### config.mk
export PLATFORM = asap7
export DESIGN_NAME = seq_detect_moore_param
export DESIGN_NICKNAME = d
export VERILOG_FILES = /design/src/rtl/seq_detect_moore_param.sv
export SDC_FILE = /design/constraint.sdc
export NUM_CORES = 1
export LEC_CHECK = 0
export BUFFER_PORTS_ARGS = -buffer_cell BUFx2_ASAP7_75t_R
export CORE_AREA = 1 1 5.1 5.3
export CORNER = WC
export DETAILED_ROUTE_END_ITERATION = 12
export DIE_AREA = 0 0 6.1 6.3
export HOLD_SLACK_MARGIN = 3.0
export PLACE_DENSITY_LB_ADDON = 0.05
export SLEW_MARGIN = 15
export SYNTH_ARGS = -nofsm -noshare
export SYNTH_HDL_FRONTEND = slang
export SYNTH_SLANG_ARGS = --single-unit
### constraint.sdc
# times in ps, capacitances in fF
create_clock -name clk -period 240 [get_ports clk]
set_input_delay 0 -clock clk [delete_from_list [all_inputs] [get_ports clk]]
set_output_delay 0 -clock clk [all_outputs]
set_load 2 [all_outputs]
### src/rtl/seq_detect_moore_param.sv
// Moore serial pattern detector for an arbitrary PAT_LEN-bit pattern, overlapping or not.
// Define SEQ_DETECT_MATCH_CNT_EN to build the saturating match counter; otherwise match_cnt is 0.
module seq_detect_moore_param #(
  parameter int unsigned        PAT_LEN = 5,
  parameter logic [PAT_LEN-1:0] PATTERN = 5'b11011,
  parameter bit                 OVERLAP = 1'b1,
  parameter int unsigned        CNT_W   = 8
) (
  input  logic             clk,
  input  logic             rst,
  input  logic             en,
  input  logic             in,
  input  logic             clr_cnt,
  output logic             out,
  output logic [CNT_W-1:0] match_cnt
);
  localparam int unsigned   KW     = $clog2(PAT_LEN + 1);
  localparam int unsigned   TW     = (PAT_LEN + 1) * 2 * KW;
  localparam logic [KW-1:0] DETECT = KW'(PAT_LEN);

  // P[i]: i-th bit received, MSB of PATTERN first
  function automatic logic pbit(input int i);
    return PATTERN[PAT_LEN-1-i];
  endfunction

  // Next-state table indexed by {k, b}; entry (k*2+b) holds the next k.
  function automatic logic [TW-1:0] build_tbl();
    logic [TW-1:0]    t;
    logic [PAT_LEN:0] s;
    int               nxt;
    bit               ok;
    t = '0;
    s = '0;
    for (int k = 0; k <= int'(PAT_LEN); k++) begin
      for (int b = 0; b < 2; b++) begin
        nxt = 0;
        if (k < int'(PAT_LEN) && (b[0] == pbit(k))) begin
          nxt = k + 1;
        end else if (k == int'(PAT_LEN) && !OVERLAP) begin
          nxt = (b[0] == pbit(0)) ? 1 : 0;
        end else begin
          // s = P[0..k-1],b ; keep the longest proper suffix that is a prefix of P
          for (int i = 0; i <= int'(PAT_LEN); i++) begin
            if (i < k) s[i] = pbit(i);
            else       s[i] = b[0];
          end
          for (int j = 1; j <= k; j++) begin
            ok = 1'b1;
            for (int i = 0; i < j; i++)
              if (s[k+1-j+i] != pbit(i)) ok = 1'b0;
            if (ok) nxt = j;
          end
        end
        t[(k*2+b)*KW +: KW] = nxt[KW-1:0];
      end
    end
    return t;
  endfunction

  localparam logic [TW-1:0] NXT_TBL = build_tbl();

  logic [KW-1:0] k_q, k_d;

  always_ff @(posedge clk or negedge rst) begin
    if (!rst) k_q <= '0;
    else      k_q <= k_d;
  end

  always_comb begin
    k_d = k_q;
    if (en) begin
      k_d = '0;
      for (int s = 0; s <= int'(PAT_LEN); s++)
        if (k_q == s[KW-1:0]) k_d = NXT_TBL[(s*2 + int'(in))*KW +: KW];
    end
  end

  assign out = (k_q == DETECT);

`ifdef SEQ_DETECT_MATCH_CNT_EN
  logic [CNT_W-1:0] cnt_q, cnt_d;
  logic             inc;

  always_ff @(posedge clk or negedge rst) begin
    if (!rst) cnt_q <= '0;
    else      cnt_q <= cnt_d;
  end

  // A clear coinciding with a match leaves 1 so that match is still counted
  always_comb begin
    inc   = en && (k_d == DETECT);
    cnt_d = cnt_q;
    if (clr_cnt)                     cnt_d = inc ? CNT_W'(1) : '0;
    else if (inc && (cnt_q != '1))   cnt_d = cnt_q + CNT_W'(1);
  end

  assign match_cnt = cnt_q;
`else
  logic unused_clr;
  assign unused_clr = clr_cnt;
  assign match_cnt  = '0;
`endif

endmodule

**Yosys cells after proc, flatten, opt, wreduce, memory -nomap -nowiden**

Cells that the tools add are included.

- Word-level logic and storage cells: 30
- Input port bits: 5
- Bits in registers: 3
- Output and inout bits: 9
- Bits in read-only memories: 0
- Memory bits (writable): 0
- Latch bits: 0
- Memories: 0

- Div/mod/pow operators: 0
- Add/subtract/negate cells: 5
- Bitwise logic cells: 0
- Multiplexer cells: 6
- Multipliers: 6
- Eq/ne operators: 5
- $lt $le $gt $ge: 0
- Shift operators: 6
- Reductions and logical operators: 1

Operators with widths:

| operator | number |
|---|---|
| $shiftx A36 B7 Y3 const A | 2 |
| $shiftx A36 B8 Y3 const A | 2 |
| $shiftx A36 B4 Y3 const A | 1 |
| $shiftx A36 B6 Y3 const A | 1 |
| $mux W3 | 6 |
| $mul A5 B2 Y7 const B | 2 |
| $mul A4 B2 Y6 const B | 2 |
| $add A4 B1 Y5 const A | 2 |
| $add A3 B1 Y4 const A | 2 |
| $eq A3 B2 Y1 const B | 2 |
| $eq A3 B3 Y1 const B | 2 |
| $mul A3 B2 Y5 const B | 1 |
| $add A2 B1 Y3 const A | 1 |
| $eq A3 B1 Y1 const B | 1 |
| $logic_not A3 Y1 | 1 |
| $mul A1 B2 Y3 const B | 1 |

**Depth between registers and ports, before layout**

Gate-level depths: netlist of run 1.

- Depth in word-level cells: 8
- Mapped depth: 4
- Gate-level depth less buffers: 4

**Least setup slack after synthesis of run 1**

Ideal clock, no wire load.

- Path kind: reg2reg
- From: register k_q[1]
- To: register k_q[0]
- Cell stages (with the launch flop): 5
- Data arrival time: 222.4 ps
- Period minus slack after synthesis: 257.8 ps
- Setup time: 35.4 ps
- Path slack: -17.8 ps
- Cell sequence: DFFASRHQNx1 -> INVx2 -> OR3x1 -> AO21x1 -> NAND2x2

- Longest elaborated chain between the ends: 7
- Elaborated cells on any way between the ends: 12
- Classes of those cells: eq/ne (5); mux (6); reduce/logical (1)

RTL lines:

| item | line | RTL |
|---|---|---|
| from (decl) | 62 | `logic [KW-1:0] k_q, k_d;` |
| from (signal assigned) | 66 | `else k_q <= k_d;` |
| $logic_not A3 Y1 | 74 | `if (k_q == s[KW-1:0]) k_d = NXT_TBL[(s*2 + int'(in))*KW +: KW];` |
| $mux W3 (5 in series) | 74 |  |
| $mux W3 (*) | 74 |  |

Mark *: on every way between the ends. The rest lies on a longest branch, timed or not.
A chain may end at the register's enable or synchronous reset.

**Final worst setup path of run 1**

- From: register k_q[2]
- To: register k_q[0]

The elaborated chain is that of the path after synthesis.

==> results of run 1 <==
final cells by class:
type                       count  share of cell area, %
timing repair buffer          16                   22.1
tie                           11                   8.46
clock buffer                   4                   5.13
tap                           30                   15.4
inverter                       3                   3.08
multi-input combinational     14                   25.9
sequential                     3                   20.0
cell families (layout without fill, tap and decap cells):
logic type	Yosys count	count (layout)	synth area share, %
compound gates	7	7	21.6
buf+inv	12	23	24.5
other cells	2	11	2.45
simple gates	7	7	19.6
flops	3	3	31.8
cells in the final DEF (no fill, tap or decap):
cell type	netlist	final
AND3x1	1	1
AND5x1	1	1
AO21x1	2	2
AO21x2	1	1
AO22x2	1	1
BUFx2	8	14
BUFx3	0	6
DFFASRHQNx1	3	3
INVx2	3	3
NAND2x1	2	2
NAND2x2	1	1
OA211x2	1	1
OAI21x1	2	2
OR3x1	2	2
TIEHIx1	1	3
TIELOx1	1	8
per-layer routing:
layer  wire length [µm]  track usage, %  vias up
M1                    -               -      122
M3                   31            4.64       22
M5                    7            2.72        0
M6                    0               0        0
M4                   11            1.95       12
M7                    0               0        -
M2                   22            4.31      150
per-stage QoR:
step,total power [mW],cells
6_report,0.0757,81
4_1_cts,0.0759,81
3_3_place_gp,0.0503,70
2_1_floorplan,0.0418,40
3_5_place_dp,0.0504,70
5_1_grt,0.0797,81
what timing repair did:
item,in CTS,in global routing
pin swaps,2,0
hold buffers,4,0
setup endpoints to repair,4,4
hold endpoints to repair,4,0
setup buffers,3,0
gates resized for setup,5,1
where the power goes:
part	internal [mW]	leakage (nW)	total (mW)	switching (mW)
Sequential	0.0155	6.25	0.0190	0.00356
Combinational	0.0209	46.2	0.0376	0.0167
Clock	0.0129	3.77	0.0191	0.00616
worst max-delay path, delay by kind of cell, from the launching register on:
kind	cells	cell delay (ps)
flip-flops	1	98
AND/OR/NAND/NOR	2	59
AO/OA/AOI/OAI	1	41
buffers and inverters	1	39
final timing paths:
| path | slack, ps | to | start | depth (start not counted) |
|---|---|---|---|---|
| max | -29 | k_q[0] | k_q[2] | 4 |
| min | 7 | k_q[0] | rst | 4 |
| max reg2reg | -29 | k_q[0] | k_q[2] | 4 |
| min reg2reg | 120 | k_q[1] | k_q[1] | 2 |
| max in group asynchronous | 215 | k_q[2] | rst | 4 |
| min in group clk | 22 | k_q[1] | en | 3 |
==> impl_metrics.json, run 1 <==
{
  "status": "complete, but fails checks",
  "place_ws_ps": -14.8,
  "htreeDepth": 1,
  "holdWs_ps": 7.48,
  "max_freq_ghz": 3.71,
  "postSynthCellCount": 31,
  "largest_reg_flops": 3,
  "worst-path-max-fanout": 2,
  "yosysTopAreaCell": "DFFASRHQNx1",
  "synth_seq_area_share_pct": 31.8,
  "vias_per_cell": 3.78,
  "syn2layout_area_growth_pct": 59.2,
  "grt_pass1_vias": 327,
  "period_share_pct": 112,
  "startpoint_type": "flip-flop",
  "peakVddDrop_mv": 2.93,
  "yosysWarningCount": 1,
  "io_buffers": 4,
  "drtAntennaViolNets": 0,
  "pin_count": 14,
  "grt-ovfl-total": 0,
  "die_w_um": 6.10,
  "routabilityCongestion": 0.457,
  "diodes": 0,
  "leakage_nw": 56.3,
  "synth_area_um2": 3.57,
  "clockBufferDepth": 2,
  "regArea_um2": 1.14,
  "nets": 57,
  "design_area_um2": 5.69,
  "route.detailed.drc": 0,
  "setup_viol": 4,
  "min_path_type": "in2async",
  "ys_top_cells_by_count": "BUFx2 (8), DFFASRHQNx1 (3), INVx2 (3)",
  "dpl-instance-area_um2": 4.80,
  "synthTopCellsByArea": "DFFASRHQNx1 (32%), BUFx2 (16%), OAI21x1 (6.5%)",
  "num_vias": 306,
  "cp_cell_sequence": "BUFx3 > OR3x1 > AO21x1 > NAND2x2",
  "drive_above_1_share_pct": 52.9,
  "worst_slack_ps": -29.3,
  "path_clk_slew_ps": 15,
  "crit_arrival_ps": 288,
  "clock_latency_ps": 50,
  "finish.utilization_pct": 34.7,
  "cts.sinks": 3,
  "start_util_pct": 21.8,
  "critical_path_class": "reg2reg",
  "grt_pass1_wl_um": 122,
  "drtIter0Drc": 1,
  "slew_violations": 0,
  "regMostFlops": "k_q",
  "cts_tree": "built",
  "ys_types": 16,
  "ys_ff_latch": 3,
  "synth_ff_type": "DFFASRHQNx1",
  "setup_tns_ps": -91.3,
  "syn_area_per_cell_um2": 0.115,
  "crit_slowest_cell": "DFFASRHQNx1",
  "dieArea_um2": 38.4,
  "num_rows": 15,
  "violations": "setup timing",
  "wirelength_um": 72,
  "core-area_um2": 16.4,
  "multi_input_area_um2": 1.47,
  "post_drt_wl_per_cell_um": 0.889,
  "endpoint_kind": "flip-flop",
  "synth_top_area_share_pct": 31.8,
  "grt_setup_unrepaired": "yes",
  "largestRegisters": "k_q (3)",
  "clock_skew_ps": 2.20,
  "yosysMostFrequentCell": "BUFx2",
  "grtUsageTotal_pct": 2.71,
  "maxCapViolCount": 0,
  "clockRootBuffer": "BUFx2",
  "p_per_area_nw_per_um2": 13300,
  "nFillCells": 91,
  "postSynth.asyncResetShare_pct": 100,
  "cts_buffers": 3,
  "worst_pin_slew_ps": 56.0,
  "die_height_um": 6.30,
  "slowest_delay_ps": 98,
  "worstPathRequired_ps": 259,
  "fin_crit_ps": 269,
  "hold_violations": 0,
  "grt_max_degree": 7,
  "dpl.hpwl_um": 59,
  "dr.pass1.iters": 2,
  "max_slew_margin_pct": 82.5
}
Power figures use the tool's default switching activity.
==> run 2: changes to the inputs <==
- clock period: 240 -> 275 ps (I/O delays scaled with it)
==> run 2 against run 1 <==
  * The flow now finishes without violations
  * Die area stayed put
  * Clock skew is 0.37 ps lower
  * First-iteration DRC count stayed put
  * Sequential power is 11% lower
  * Critical endpoint is now out
==> impl_metrics.json, run 2 (synthesis gave the netlist of run 1 again) <==
{
  "grt-ovfl-total": 0,
  "period_share_pct": 95.8,
  "wl_m2_um": 22,
  "wirelength_um": 66,
  "holdWs_ps": 7.45,
  "grt_pass1_vias": 299,
  "cts_tree": "built",
  "fin_total_pwr_uw": 57.8,
  "clockRootBuffer": "BUFx2",
  "num_vias": 262,
  "crit_slowest_cell": "DFFASRHQNx1",
  "hold_violations": 0,
  "core-area_um2": 16.4,
  "drive_above_1_share_pct": 46.7,
  "dieArea_um2": 38.4,
  "status": "finished clean",
  "final_common_cell": "BUFx2",
  "routabilityCongestion": 0.457,
  "largest_reg_flops": 3,
  "peakVddDrop_mv": 2.19,
  "path_common_cell": "BUFx2",
  "cp_cell_sequence": "BUFx2 > AND3x1 > BUFx2",
  "r2r_cells": 4,
  "finish.utilization_pct": 31.5,
  "wl_m3_um": 26,
  "cts.repair.resized": 0,
  "route.detailed.drc": 0,
  "hold_buffers": 4,
  "startpoint_type": "flip-flop",
  "dr.pass1.iters": 2,
  "crit_arrival_ps": 264,
  "io_buffers": 4,
  "min_path_type": "in2async",
  "clock_skew_ps": 1.83,
  "post-cts-setup-buffer-count": 0,
  "grt_setup_unrepaired": "no",
  "design_area_um2": 5.16,
  "fin_crit_ps": 264,
  "worst-path-max-fanout": 3,
  "grtUsageTotal_pct": 2.31,
  "route.m4.wl_um": 10,
  "cts_buffers": 3,
  "cp_top_family": "flip-flops",
  "p_per_area_nw_per_um2": 11200,
  "largestRegisters": "k_q (3)",
  "diodes": 0,
  "slowest_delay_ps": 100,
  "worstPathRequired_ps": 275,
  "num_rows": 15,
  "max_freq_ghz": 3.79,
  "endpoint_kind": "primary output",
  "htreeDepth": 1,
  "critical_path_class": "reg2out",
  "start_util_pct": 21.8,
  "max_slew_margin_pct": 80.8,
  "post_drt_wl_per_cell_um": 0.880,
  "maxCapViolCount": 0,
  "leakage_nw": 41.9,
  "die_w_um": 6.10,
  "grt_max_degree": 7,
  "clockBufferDepth": 2,
  "setup_viol": 0,
  "regMostFlops": "k_q",
  "cts.sinks": 3,
  "dpl-instance-area_um2": 4.58,
  "final_cell_mix": "BUFx2 (14), TIELOx1 (8), INVx2 (3), DFFASRHQNx1 (3), TIEHIx1 (3)",
  "path_depth": 3,
  "drtIter0Drc": 1,
  "grt_pass1_wl_um": 106,
  "die_height_um": 6.30,
  "setup_tns_ps": 0,
  "path_clk_slew_ps": 15,
  "vias_per_cell": 3.49,
  "clock_latency_ps": 50,
  "pin_count": 14,
  "nets": 51,
  "slew_violations": 0,
  "drtAntennaViolNets": 0,
  "syn2layout_area_growth_pct": 44.5,
  "dpl.hpwl_um": 56.1,
  "crit_buf_inv": 2,
  "worst_pin_slew_ps": 61.5
}
-- run 2: cell types whose count changed in the layout (fill, tap and decap cells not counted), sizes merged --
cell and delta:
BUF -6
-- run 2: worst paths after layout --
| path | startpoint | slack (ps) | to |
|---|---|---|---|
| min in group clk | in | 21 | k_q[0] |
| max | k_q[1] | 11 | out |
| min reg2reg | k_q[1] | 125 | k_q[1] |
| max reg2reg | k_q[2] | 13 | k_q[0] |
| max in group asynchronous | rst | 250 | k_q[0] |
| min | rst | 7 | k_q[1] |
-- run 2: final cells by class --
type                    instances  area, µm²
repair buffers                 10      0.729
multi-input cells              14       1.47
clock buffers                   4      0.292
flip-flops and latches          3       1.14
tie cells                      11      0.481
well taps                      30      0.875
inverters                       3      0.175
fillers                        87       11.2
-- run 2: per-layer routing --
layer	vias to the layer above	global-route usage, %	part of all wire [%]
M1	110	-	-
M2	124	3.80	33
M3	20	3.66	39
M4	8	1.61	15
M5	0	2.61	9.1
M6	0	0	0
M7	-	0	0
-- run 2: report_power, final --
group | internal (mW) | switching (mW)
clock | 0.0113 | 0.00528
sequential | 0.0135 | 0.00352
combinational | 0.0116 | 0.0126
total | 0.0364 | 0.0214
-- run 2: stage by stage --
step | worst slack, ps | instances
3_3_place_gp | 13.4 | 67
4_1_cts | 9.29 | 75
6_report | 11.5 | 75
2_1_floorplan | 17.2 | 40
3_5_place_dp | 13.4 | 67
5_1_grt | 2.64 | 75
-- run 2: worst register-to-register path, stage delays in order (launching register included) --
cell	delay [ps]
DFFASRHQNx1	99
INVx2	30
OR3x1	46
AO21x1	40
NAND2x2	17
==> run 3: changes to the inputs <==
- BUFFER_PORTS_ARGS: -buffer_cell BUFx2_ASAP7_75t_R -> unset
- DONT_BUFFER_PORTS: unset -> 1
==> run 3 against run 2 <==
  * First-iteration DRC count increased to 10 times the previous value
  * Worst setup slack got worse by 2.4 ps
  * Sequential cell count unchanged
  * Via count increased by 3.8%
  * Critical path type is now reg2reg
  * Largest power group unchanged
==> impl_metrics.json, run 3 (synthesis gave the netlist of run 1 again) <==
{
  "die_height_um": 6.30,
  "nets": 51,
  "htreeDepth": 1,
  "hold_violations": 0,
  "status": "finished clean",
  "vias_per_cell": 3.63,
  "switchingPower_uw": 22.0,
  "period_share_pct": 96.7,
  "fin_crit_ps": 266,
  "syn2layout_area_growth_pct": 44.9,
  "num_vias": 272,
  "grt_setup_unrepaired": "no",
  "dr.pass1.iters": 2,
  "fin_total_pwr_uw": 60.2,
  "power_frac_clock_pct": 27.7,
  "post_drt_wl_per_cell_um": 0.947,
  "core-area_um2": 16.4,
  "max_freq_ghz": 3.76,
  "path_clk_slew_ps": 16,
  "clockBufferDepth": 2,
  "final_cell_mix": "BUFx2 (13), TIELOx1 (8), INVx2 (3), DFFASRHQNx1 (3), TIEHIx1 (3)",
  "drtAntennaViolNets": 0,
  "die_w_um": 6.10,
  "setup_tns_ps": 0,
  "dpl.hpwl_um": 58.2,
  "diodes": 0,
  "maxCapViolCount": 0,
  "crit_arrival_ps": 285,
  "setup_viol": 0,
  "post-cts-setup-buffer-count": 0,
  "peakVddDrop_mv": 2.44,
  "endpoint_kind": "flip-flop",
  "worst_pin_slew_ps": 67.1,
  "grt_pass1_wl_um": 112,
  "grt-ovfl-total": 0,
  "timing.rr.start": "k_q[2]",
  "p_int_uw": 38.1,
  "route.m4.wl_um": 9,
  "dieArea_um2": 38.4,
  "holdWs_ps": 7.61,
  "r2r_cells": 5,
  "clock_latency_ps": 50,
  "drive_above_1_share_pct": 46.7,
  "max_slew_margin_pct": 79.0,
  "grt_max_degree": 7,
  "ff2ff_setup_slack_ps": 9,
  "start_util_pct": 21.8,
  "worstPathRequired_ps": 294,
  "cts_tree": "built",
  "largestRegisters": "k_q (3)",
  "routabilityCongestion": 0.457,
  "clockRootBuffer": "BUFx2",
  "finish.utilization_pct": 31.6,
  "startpoint_type": "flip-flop",
  "worst-path-max-fanout": 4,
  "p_comb_share_pct": 43.6,
  "wirelength_um": 71,
  "pin_count": 14,
  "regMostFlops": "k_q",
  "drtIter0Drc": 10,
  "wl_m2_um": 24,
  "worst_r2r_endpoint": "k_q[1]",
  "leakage_nw": 43.1,
  "seqPwrFrac_pct": 28.7,
  "io_buffers": 0,
  "cts.sinks": 3,
  "route.detailed.drc": 0,
  "largest_reg_flops": 3,
  "wl_m3_um": 30,
  "critical_path_class": "reg2reg",
  "num_rows": 15,
  "min_path_type": "in2async",
  "sw_frac_of_total_pct": 36.6,
  "grt_pass1_vias": 291,
  "top_layer_used": "M5",
  "p_per_area_nw_per_um2": 11600,
  "slew_violations": 0,
  "final_common_cell": "BUFx2",
  "grtUsageTotal_pct": 2.44,
  "clock_skew_ps": 2.36,
  "cts_buffers": 3
}
run 3: cell types whose count changed in the layout (fill, tap and decap cells not counted):
cell   delta
BUFx2     -1
BUFx3     +1
run 3: worst max path at each step:
stage               startpoint      to  depth (start not counted)  slack, ps
floorplan               k_q[1]  k_q[0]                          4         17
global placement        k_q[1]  k_q[0]                          4         14
detailed placement      k_q[1]  k_q[0]                          4         16
CTS                     k_q[2]  k_q[1]                          5          7
global route            k_q[2]  k_q[1]                          5          3
finish                  k_q[2]  k_q[1]                          5          9
run 3: through the flow:
stage	setup WS, ps	cells	instance area [µm²]
5_1_grt	2.62	75	5.18
3_3_place_gp	14.0	64	4.36
2_1_floorplan	17.2	40	3.97
6_report	9.09	75	5.18
4_1_cts	7.40	75	5.16
3_5_place_dp	15.7	64	4.36
run 3: critical path: stages, from the launching register on:
cell and delay [ps]:
DFFASRHQNx1 101, INVx2 25, BUFx3 33, OAI21x1 16, AO22x2 34, BUFx2 25
run 3: metal layers:
layer	track usage, %	up-vias
M2	4.21	138
M4	1.83	9
M5	2.50	0
M7	0	-
M6	0	0
M1	-	110
M3	3.82	15
run 3: area by class of cell:
class / count / area, µm²
fill: 93 / 11.2
tie: 11 / 0.481
tap: 30 / 0.875
sequential: 3 / 1.14
multi-input combinational: 14 / 1.47
inverter: 3 / 0.175
clock buffer: 4 / 0.292
timing repair buffer: 10 / 0.744
run 3: repair_timing:
item                                    CTS  global route
endpoints found under the hold margin     6             0
resized for setup                         0             1
hold buffers                              7             0
endpoints found under the setup margin    0             1
run 3: power groups by stage:
stage	logic [mW]	registers (mW)	clock network, mW
floorplan	0.0188	0.0176	0
global placement	0.0226	0.0173	0
detailed placement	0.0228	0.0170	0
CTS	0.0260	0.0172	0.0170
global route	0.0275	0.0175	0.0179
finish	0.0263	0.0173	0.0167
